### src/rtl/tile_scheduler_if.sv
// Tile command channel: valid/ready handshake plus the tile payload (start indices, extents, psum flags).
interface tile_scheduler_if;
    logic        tile_valid_o;
    logic        tile_ready_i;
    logic [6:0]  r_idx_o;
    logic [10:0] k_idx_o;
    logic [10:0] d_idx_o;
    logic [6:0]  cur_R_o;
    logic [6:0]  cur_K_o;
    logic [6:0]  cur_D_o;
    logic        first_d_o;
    logic        last_d_o;

    modport master (
        output tile_valid_o, r_idx_o, k_idx_o, d_idx_o,
        output cur_R_o, cur_K_o, cur_D_o, first_d_o, last_d_o,
        input  tile_ready_i
    );

    modport slave (
        input  tile_valid_o, r_idx_o, k_idx_o, d_idx_o,
        input  cur_R_o, cur_K_o, cur_D_o, first_d_o, last_d_o,
        output tile_ready_i
    );
endinterface

### src/rtl/tile_scheduler.sv
// Walks the r/k/d tile loops of one layer and issues one tile command per handshake.
// Define TILE_SCHED_PERF_EN to add the accepted-tile and stall-cycle counters.
module tile_scheduler #(
    parameter int TILE_R_MAX = 64,
    parameter int CNT_W      = 32
) (
    input  logic             clk,
    input  logic             rst_n,
    input  logic             start_i,
    input  logic             abort_i,
    input  logic [1:0]       layer_type_i,
    input  logic [10:0]      in_D_i,
    input  logic [10:0]      out_K_i,
    input  logic [6:0]       out_R_i,
    input  logic [6:0]       tile_D_i,
    input  logic [6:0]       tile_K_i,
    input  logic [31:0]      tile_n_i,
    tile_scheduler_if.master tile,
    output logic             busy_o,
    output logic             done_o
`ifdef TILE_SCHED_PERF_EN
    ,
    output logic [CNT_W-1:0] tile_cnt_o,
    output logic [CNT_W-1:0] stall_cnt_o
`endif
);

    localparam logic [1:0] LT_DW = 2'd1;

    if (TILE_R_MAX < 1 || CNT_W < 1) begin : g_param_check
        $error("tile_scheduler: TILE_R_MAX and CNT_W must be positive");
    end

    typedef enum logic [1:0] {IDLE, LOAD, ISSUE, DONE} state_t;

    typedef struct packed {
        logic        dw;
        logic [10:0] in_d;
        logic [10:0] out_k;
        logic [6:0]  out_r;
        logic [6:0]  tile_d;
        logic [6:0]  tile_k;
        logic [6:0]  rows;
    } cfg_t;

    state_t      state_q;
    cfg_t        cfg_live, cfg_q, cfg;
    logic [6:0]  rows_live;
    logic        cfg_zero;
    logic [10:0] d_q;
    logic [6:0]  r_n;
    logic [10:0] k_n, d_n;
    logic [7:0]  r_sum;
    logic [11:0] k_sum, d_sum, d_end;
    logic [6:0]  r_left;
    logic [10:0] k_left, d_left;
    logic [6:0]  cur_r_n, cur_k_n, cur_d_n;
    logic        r_wrap, k_wrap, d_wrap, last_tile, hs, load_go, step_go;

    // NOTE: every always_comb output gets a default first so no path can infer a latch.
    always_comb begin
        rows_live = out_R_i;
        if ({25'd0, rows_live} > 32'(TILE_R_MAX)) rows_live = 7'(TILE_R_MAX);
        if ({25'd0, rows_live} > tile_n_i)        rows_live = tile_n_i[6:0];

        cfg_live.dw     = (layer_type_i == LT_DW);
        cfg_live.in_d   = in_D_i;
        cfg_live.out_k  = out_K_i;
        cfg_live.out_r  = out_R_i;
        cfg_live.tile_d = tile_D_i;
        cfg_live.tile_k = tile_K_i;
        cfg_live.rows   = rows_live;

        cfg_zero = (in_D_i == '0) || (out_K_i == '0) || (out_R_i == '0) ||
                   (tile_D_i == '0) || (tile_K_i == '0) || (rows_live == '0);
    end

    // The LOAD cycle builds tile 0 straight from the inputs being latched.
    always_comb begin
        cfg = (state_q == LOAD) ? cfg_live : cfg_q;
        hs  = tile.tile_valid_o && tile.tile_ready_i;

        // 12-bit sums: idx + step can exceed the 11-bit totals and must not wrap.
        r_sum  = {1'b0, tile.r_idx_o} + {1'b0, cfg.rows};
        k_sum  = {1'b0, tile.k_idx_o} + {5'd0, cfg.tile_k};
        d_sum  = {1'b0, d_q} + {5'd0, cfg.tile_d};
        r_wrap = (r_sum >= {1'b0, cfg.out_r});
        k_wrap = (k_sum >= {1'b0, cfg.out_k});
        d_wrap = cfg.dw || (d_sum >= {1'b0, cfg.in_d});
        last_tile = r_wrap && k_wrap && d_wrap;

        r_n = tile.r_idx_o;
        k_n = tile.k_idx_o;
        d_n = d_q;
        if (state_q == LOAD) begin
            r_n = '0;
            k_n = '0;
            d_n = '0;
        end else if (!d_wrap) begin
            d_n = d_sum[10:0];
        end else begin
            d_n = '0;
            if (!k_wrap) begin
                k_n = k_sum[10:0];
            end else begin
                k_n = '0;
                r_n = r_sum[6:0];
            end
        end

        r_left  = cfg.out_r - r_n;
        k_left  = cfg.out_k - k_n;
        d_left  = cfg.in_d - d_n;
        cur_r_n = (cfg.rows < r_left) ? cfg.rows : r_left;
        cur_k_n = ({4'd0, cfg.tile_k} < k_left) ? cfg.tile_k : k_left[6:0];
        cur_d_n = cfg.dw ? cur_k_n :
                  (({4'd0, cfg.tile_d} < d_left) ? cfg.tile_d : d_left[6:0]);
        d_end   = {1'b0, d_n} + {5'd0, cur_d_n};

        load_go = (state_q == LOAD)  && !abort_i && !cfg_zero;
        step_go = (state_q == ISSUE) && !abort_i && hs && !last_tile;
    end

    // NOTE: sequential state uses non-blocking assignments so every flop samples pre-edge values.
    always_ff @(posedge clk or negedge rst_n) begin
        if (!rst_n) begin
            state_q           <= IDLE;
            cfg_q             <= '0;
            tile.tile_valid_o <= 1'b0;
            busy_o            <= 1'b0;
            done_o            <= 1'b0;
        end else begin
            done_o <= 1'b0;
            unique case (state_q)
                IDLE: begin
                    if (start_i) begin
                        state_q <= LOAD;
                        busy_o  <= 1'b1;
                    end
                end
                LOAD: begin
                    cfg_q <= cfg_live;
                    if (abort_i) begin
                        state_q <= IDLE;
                        busy_o  <= 1'b0;
                    end else if (cfg_zero) begin
                        state_q <= DONE;
                        done_o  <= 1'b1;
                    end else begin
                        state_q           <= ISSUE;
                        tile.tile_valid_o <= 1'b1;
                    end
                end
                ISSUE: begin
                    if (abort_i) begin
                        state_q           <= IDLE;
                        busy_o            <= 1'b0;
                        tile.tile_valid_o <= 1'b0;
                    end else if (hs && last_tile) begin
                        state_q           <= DONE;
                        tile.tile_valid_o <= 1'b0;
                        done_o            <= 1'b1;
                    end
                end
                DONE: begin
                    state_q <= IDLE;
                    busy_o  <= 1'b0;
                end
                default: begin
                    state_q <= IDLE;
                    busy_o  <= 1'b0;
                end
            endcase
        end
    end

    // The registered payload doubles as the r/k loop state; d keeps its own index for DW.
    always_ff @(posedge clk or negedge rst_n) begin
        if (!rst_n) begin
            d_q            <= '0;
            tile.r_idx_o   <= '0;
            tile.k_idx_o   <= '0;
            tile.d_idx_o   <= '0;
            tile.cur_R_o   <= '0;
            tile.cur_K_o   <= '0;
            tile.cur_D_o   <= '0;
            tile.first_d_o <= 1'b0;
            tile.last_d_o  <= 1'b0;
        end else if (load_go || step_go) begin
            d_q            <= d_n;
            tile.r_idx_o   <= r_n;
            tile.k_idx_o   <= k_n;
            tile.d_idx_o   <= cfg.dw ? k_n : d_n;
            tile.cur_R_o   <= cur_r_n;
            tile.cur_K_o   <= cur_k_n;
            tile.cur_D_o   <= cur_d_n;
            tile.first_d_o <= cfg.dw || (d_n == '0);
            tile.last_d_o  <= cfg.dw || (d_end == {1'b0, cfg.in_d});
        end
    end

`ifdef TILE_SCHED_PERF_EN
    always_ff @(posedge clk or negedge rst_n) begin
        if (!rst_n) begin
            tile_cnt_o  <= '0;
            stall_cnt_o <= '0;
        end else if (state_q == IDLE && start_i) begin
            tile_cnt_o  <= '0;
            stall_cnt_o <= '0;
        end else begin
            if (hs && !abort_i && tile_cnt_o != '1)
                tile_cnt_o <= tile_cnt_o + CNT_W'(1);
            if (tile.tile_valid_o && !tile.tile_ready_i && stall_cnt_o != '1)
                stall_cnt_o <= stall_cnt_o + CNT_W'(1);
        end
    end
`endif

endmodule

### src/flat_wrapper.sv
// flat-port wrapper written by rule: the top's interface ports become plain ports
module tile_scheduler_flat 
#(
    parameter int TILE_R_MAX = 64,
    parameter int CNT_W      = 32
)
  (clk, rst_n, start_i, abort_i, layer_type_i, in_D_i, out_K_i, out_R_i, tile_D_i, tile_K_i, tile_n_i, busy_o, done_o, tile_tile_valid_o, tile_r_idx_o, tile_k_idx_o, tile_d_idx_o, tile_cur_R_o, tile_cur_K_o, tile_cur_D_o, tile_first_d_o, tile_last_d_o, tile_tile_ready_i);
  tile_scheduler_if tile_i ();
  input  logic clk;
  input  logic rst_n;
  input  logic start_i;
  input  logic abort_i;
  input  logic [1:0] layer_type_i;
  input  logic [10:0] in_D_i;
  input  logic [10:0] out_K_i;
  input  logic [6:0] out_R_i;
  input  logic [6:0] tile_D_i;
  input  logic [6:0] tile_K_i;
  input  logic [31:0] tile_n_i;
  output logic busy_o;
  output logic done_o;
  output wire logic [$bits(tile_i.tile_valid_o)-1:0] tile_tile_valid_o;
  output wire logic [$bits(tile_i.r_idx_o)-1:0] tile_r_idx_o;
  output wire logic [$bits(tile_i.k_idx_o)-1:0] tile_k_idx_o;
  output wire logic [$bits(tile_i.d_idx_o)-1:0] tile_d_idx_o;
  output wire logic [$bits(tile_i.cur_R_o)-1:0] tile_cur_R_o;
  output wire logic [$bits(tile_i.cur_K_o)-1:0] tile_cur_K_o;
  output wire logic [$bits(tile_i.cur_D_o)-1:0] tile_cur_D_o;
  output wire logic [$bits(tile_i.first_d_o)-1:0] tile_first_d_o;
  output wire logic [$bits(tile_i.last_d_o)-1:0] tile_last_d_o;
  input wire logic [$bits(tile_i.tile_ready_i)-1:0] tile_tile_ready_i;
  assign tile_tile_valid_o = tile_i.tile_valid_o;
  assign tile_r_idx_o = tile_i.r_idx_o;
  assign tile_k_idx_o = tile_i.k_idx_o;
  assign tile_d_idx_o = tile_i.d_idx_o;
  assign tile_cur_R_o = tile_i.cur_R_o;
  assign tile_cur_K_o = tile_i.cur_K_o;
  assign tile_cur_D_o = tile_i.cur_D_o;
  assign tile_first_d_o = tile_i.first_d_o;
  assign tile_last_d_o = tile_i.last_d_o;
  assign tile_i.tile_ready_i = tile_tile_ready_i;
  tile_scheduler #(.TILE_R_MAX(TILE_R_MAX), .CNT_W(CNT_W)) u_core (.clk(clk), .rst_n(rst_n), .start_i(start_i), .abort_i(abort_i), .layer_type_i(layer_type_i), .in_D_i(in_D_i), .out_K_i(out_K_i), .out_R_i(out_R_i), .tile_D_i(tile_D_i), .tile_K_i(tile_K_i), .tile_n_i(tile_n_i), .tile(tile_i), .busy_o(busy_o), .done_o(done_o));
endmodule
### config.mk
export PLATFORM = asap7
export DESIGN_NAME = tile_scheduler_flat
export DESIGN_NICKNAME = d
export VERILOG_FILES = /design/src/rtl/tile_scheduler_if.sv /design/src/rtl/tile_scheduler.sv /design/src/flat_wrapper.sv
export SDC_FILE = /design/constraint.sdc
export NUM_CORES = 1
export LEC_CHECK = 0
export BUFFER_PORTS_ARGS = -buffer_cell BUFx2_ASAP7_75t_R
export CORE_AREA = 2.5 2.5 23.4 23.6
export CORNER = WC
export CTS_CLUSTER_DIAMETER = 30
export DETAILED_ROUTE_END_ITERATION = 10
export DIE_AREA = 0 0 25.9 26.1
export SYNTH_ARGS = -nofsm -noshare
export SYNTH_HDL_FRONTEND = slang
export SYNTH_SLANG_ARGS = --single-unit
### constraint.sdc
# times in ps, capacitances in fF
create_clock -name clk -period 1935 [get_ports clk]
set_clock_uncertainty 15 [all_clocks]
set_input_delay 96.75 -clock clk [delete_from_list [all_inputs] [get_ports clk]]
set_output_delay 96.75 -clock clk [all_outputs]
set_load 0.5 [all_outputs]
==> run_results.csv <==
group,metric,value,unit
clocking,htree_levels,4,
floorplan,die_area,676,µm²
synthesis,synth_ff_type,"DFFASRHQNx1",
worst_setup_path,cp_max_fo,7,
synthesis,synth-xor-area-share,5.77,%
synthesis,ys_seq_area_share,26.1,%
synthesis,ys_async_sr_fraction,100,%
routing,drt_iter0_drc,380,
routing,via_per_inst,8.19,
routing,vias,15000,
floorplan,core,433,µm²
clocking,cts_buffer_depth,2,
layout,drive_above_1_share,39.9,%
global_routing,grt_pass1_wl,7720,µm
hold_path,hp-class,"primary input to asynchronous set/reset pin",
synthesis,synth.distinct_cells,51,
clocking,cts_root_buf,"BUFx4",
synthesis,syn_area,173,µm²
synthesis,ys_ff_latch,119,
synthesis,ys_top_cells_by_count,"INVx1 (177), DFFASRHQNx1 (119), AO21x1 (113)",
synthesis,yosysWarnings,1,
clocking,clkTransAtPathRegs,23,ps
global_routing,grt_usage,9.26,%
floorplan,die_y,26.1,µm
sta,setup_viol,0,
sta,worst_pin_slew,240,ps
clocking,clkSinkCount,119,
routing,wl_m2,1890,µm
global_routing,grt_overflow,0,
worst_setup_path,cp.required,2020,ps
placement,io_buffers,136,
global_routing,first_global_vias,13000,
worst_setup_path,arrival,1984,ps
layout,final_cell_area,199,µm²
worst_setup_path,crit_family,"simple AND/OR/NAND/NOR gates",
synthesis,synth_top_area_cell,"DFFASRHQNx1",
worst_setup_path,slowest_stage,"DFFASRHQNx1",
layout,area_growth_syn_to_layout,15.1,%
run,maxCapViolCount,0,
synthesis,synth_comb_area_leader,"compound AO/OA/AOI/OAI gates",
routing,drcViolationCount,0,
floorplan,num_io_pins,137,
sta,finalHoldViolations,0,
layout,nNetsFinal,1764,
clocking,clk_latency,136,ps
clocking,cts_buffers,17,
synthesis,yosys.area_share.adder,4.29,%
worst_setup_path,end_kind,"flop",
synthesis,yosys.area_share.simple,25.5,%
global_routing,grt_max_degree,61,
routing,totalWireLength,5330,µm
routing,ant_nets,0,
sta,worst_slack,35.6,ps
placement,place_area,190,µm²
worst_setup_path,worst_setup_path_start_kind,"flop",
placement,dpl.hpwl,4220,µm
worst_setup_path,worst-path-buf-inv,6,
synthesis,synth_compound_gate_area_share,29.5,%
routing,dr_wl_m4,598,µm
synthesis,avgSynthCellArea,0.125,µm²
synthesis,synthTopCellsByArea,"DFFASRHQNx1 (26%), AO21x1 (5.7%), OA21x2 (5.0%)",
routing,dr.pass1.iters,4,
sta,timing.final.crit_share,98.2,%
synthesis,synth.most_common_cell,"INVx1",
worst_setup_path,worst_path_largest_cell_delay,95,ps
floorplan,num_rows,77,
layout,antenna_cells,0,
routing,routed-wl-m3,2660,µm
sta,setup_tns,0,ps
routing,wl_per_cell,2.91,µm
clocking,tritoncts,"built",
sta,fmax,0.526,GHz
sta,slew_headroom,25.0,%
layout,fill_cells,2296,
layout,seq_area,45.1,µm²
worst_setup_path,crit_type,"flop to flop",
floorplan,start_util,39.9,%
sta,rsz0062_at_grt,"yes",
layout,multiInputGateArea,113,µm²
outcome,outcome,"complete, no violations",
placement,gp_congestion,0.608,
synthesis,synthCells,1383,
sta,slew_violations,0,
synthesis,yosys.area.top_type_share,26.1,%
placement,post-place-ws,-27.9,ps
sta,min_period,1899,ps
worst_setup_path,crit_top_cell,"OR4x1",
floorplan,chipWidth,25.9,µm
==> stage by stage <==
stage          utilization (%)  hold WS (ps)  std cells
6_report                  45.9          16.3       1832
3_3_place_gp              43.7          68.6       1755
4_1_cts                   45.4          1.27       1811
3_5_place_dp              43.7          69.8       1755
2_1_floorplan                -          53.5       1501
5_1_grt                   45.9          5.09       1832
==> layer usage <==
layer / vias up / track usage (%) / part of all wire, %
M1: 5346 / - / -
M3: 1092 / 19.2 / 50
M5: 0 / 2.84 / 3.5
M6: 0 / 0 / 0
M7: - / 0 / 0
M4: 138 / 3.33 / 11
M2: 8427 / 19.6 / 35
==> worst paths after layout <==
path,to,slack [ps],cells past startpoint,start
max,u_core.tile.last_d_o,36,39,u_core.state_q[0]
max reg2reg,u_core.tile.last_d_o,36,39,u_core.state_q[0]
max in group asynchronous,u_core.cfg_q[17],1672,4,rst_n
min,u_core.cfg_q[4],16,3,rst_n
min reg2reg,u_core.tile.first_d_o,69,1,u_core.tile.first_d_o
min in group clk,u_core.cfg_q[31],18,3,out_K_i[3]
==> flip-flops by register name (all words and copies together) (netlist names), 2 cells and up <==
| name | count |
|---|---|
| u_core.cfg_q | 51 |
| u_core.d_q | 11 |
| u_core.tile.d_idx_o | 11 |
| u_core.tile.k_idx_o | 11 |
| u_core.tile.cur_D_o | 7 |
| u_core.tile.cur_K_o | 7 |
| u_core.tile.cur_R_o | 7 |
| u_core.tile.r_idx_o | 7 |
| u_core.state_q | 2 |
==> layout by cell type (no fill, tap or decap), types with 30 or more instances in the layout <==
master / instances
DFFASRHQNx1: 119
OA21x2: 84
MAJx2: 30
AND2x2: 74
OR2x2: 43
INVx1: 177
AND4x1: 34
OR4x1: 43
NAND2x1: 59
OR3x1: 62
NOR2x1: 44
OA211x2: 48
TIEHIx1: 119
XNOR2x2: 50
AND3x1: 57
BUFx2: 209
AO21x1: 110
==> worst register-to-register path: cells and delay by family (launching register included) <==
kind	cells	stage delay, ps
simple gates	14	668
buf+inv	6	224
xor+xnor	1	36
flops	1	95
compound gates	15	648
fa+ha+maj	3	183
==> logic make-up (layout without fill, tap and decap cells) <==
kind of cell | count (synthesis) | in the layout
AOI/OAI and AO/OA | 421 | 421
adders and majority gates | 47 | 47
other | 1 | 119
xor gates and xnor gates | 62 | 62
and+or+nand+nor | 467 | 467
buffers and inverters | 266 | 443
DFF | 119 | 119
==> area by class of cell <==
| type | count | share of cell area [%] |
|---|---|---|
| clock buffer | 25 | 2.34 |
| clock inverter | 7 | 0.345 |
| inverter | 183 | 4.11 |
| multi-input combinational | 997 | 56.8 |
| sequential | 119 | 22.7 |
| tap | 154 | 2.26 |
| tie | 119 | 2.62 |
| timing repair buffer | 227 | 8.76 |
| timing repair inverter | 1 | 0.0367 |
==> timing repair <==
| action | CTS | global route |
|---|---|---|
| pin swaps | 5 | 32 |
| hold buffers | 14 | 2 |
| hold endpoints to repair | 73 | 2 |
| setup buffers | 6 | 19 |
| endpoints found under the setup margin | 1 | 1 |
| cloned | 4 | 0 |
| resized for setup | 6 | 12 |
Power is not shown: default switching activity piles up to over one toggle a cycle in this logic, so the estimate is an artifact.
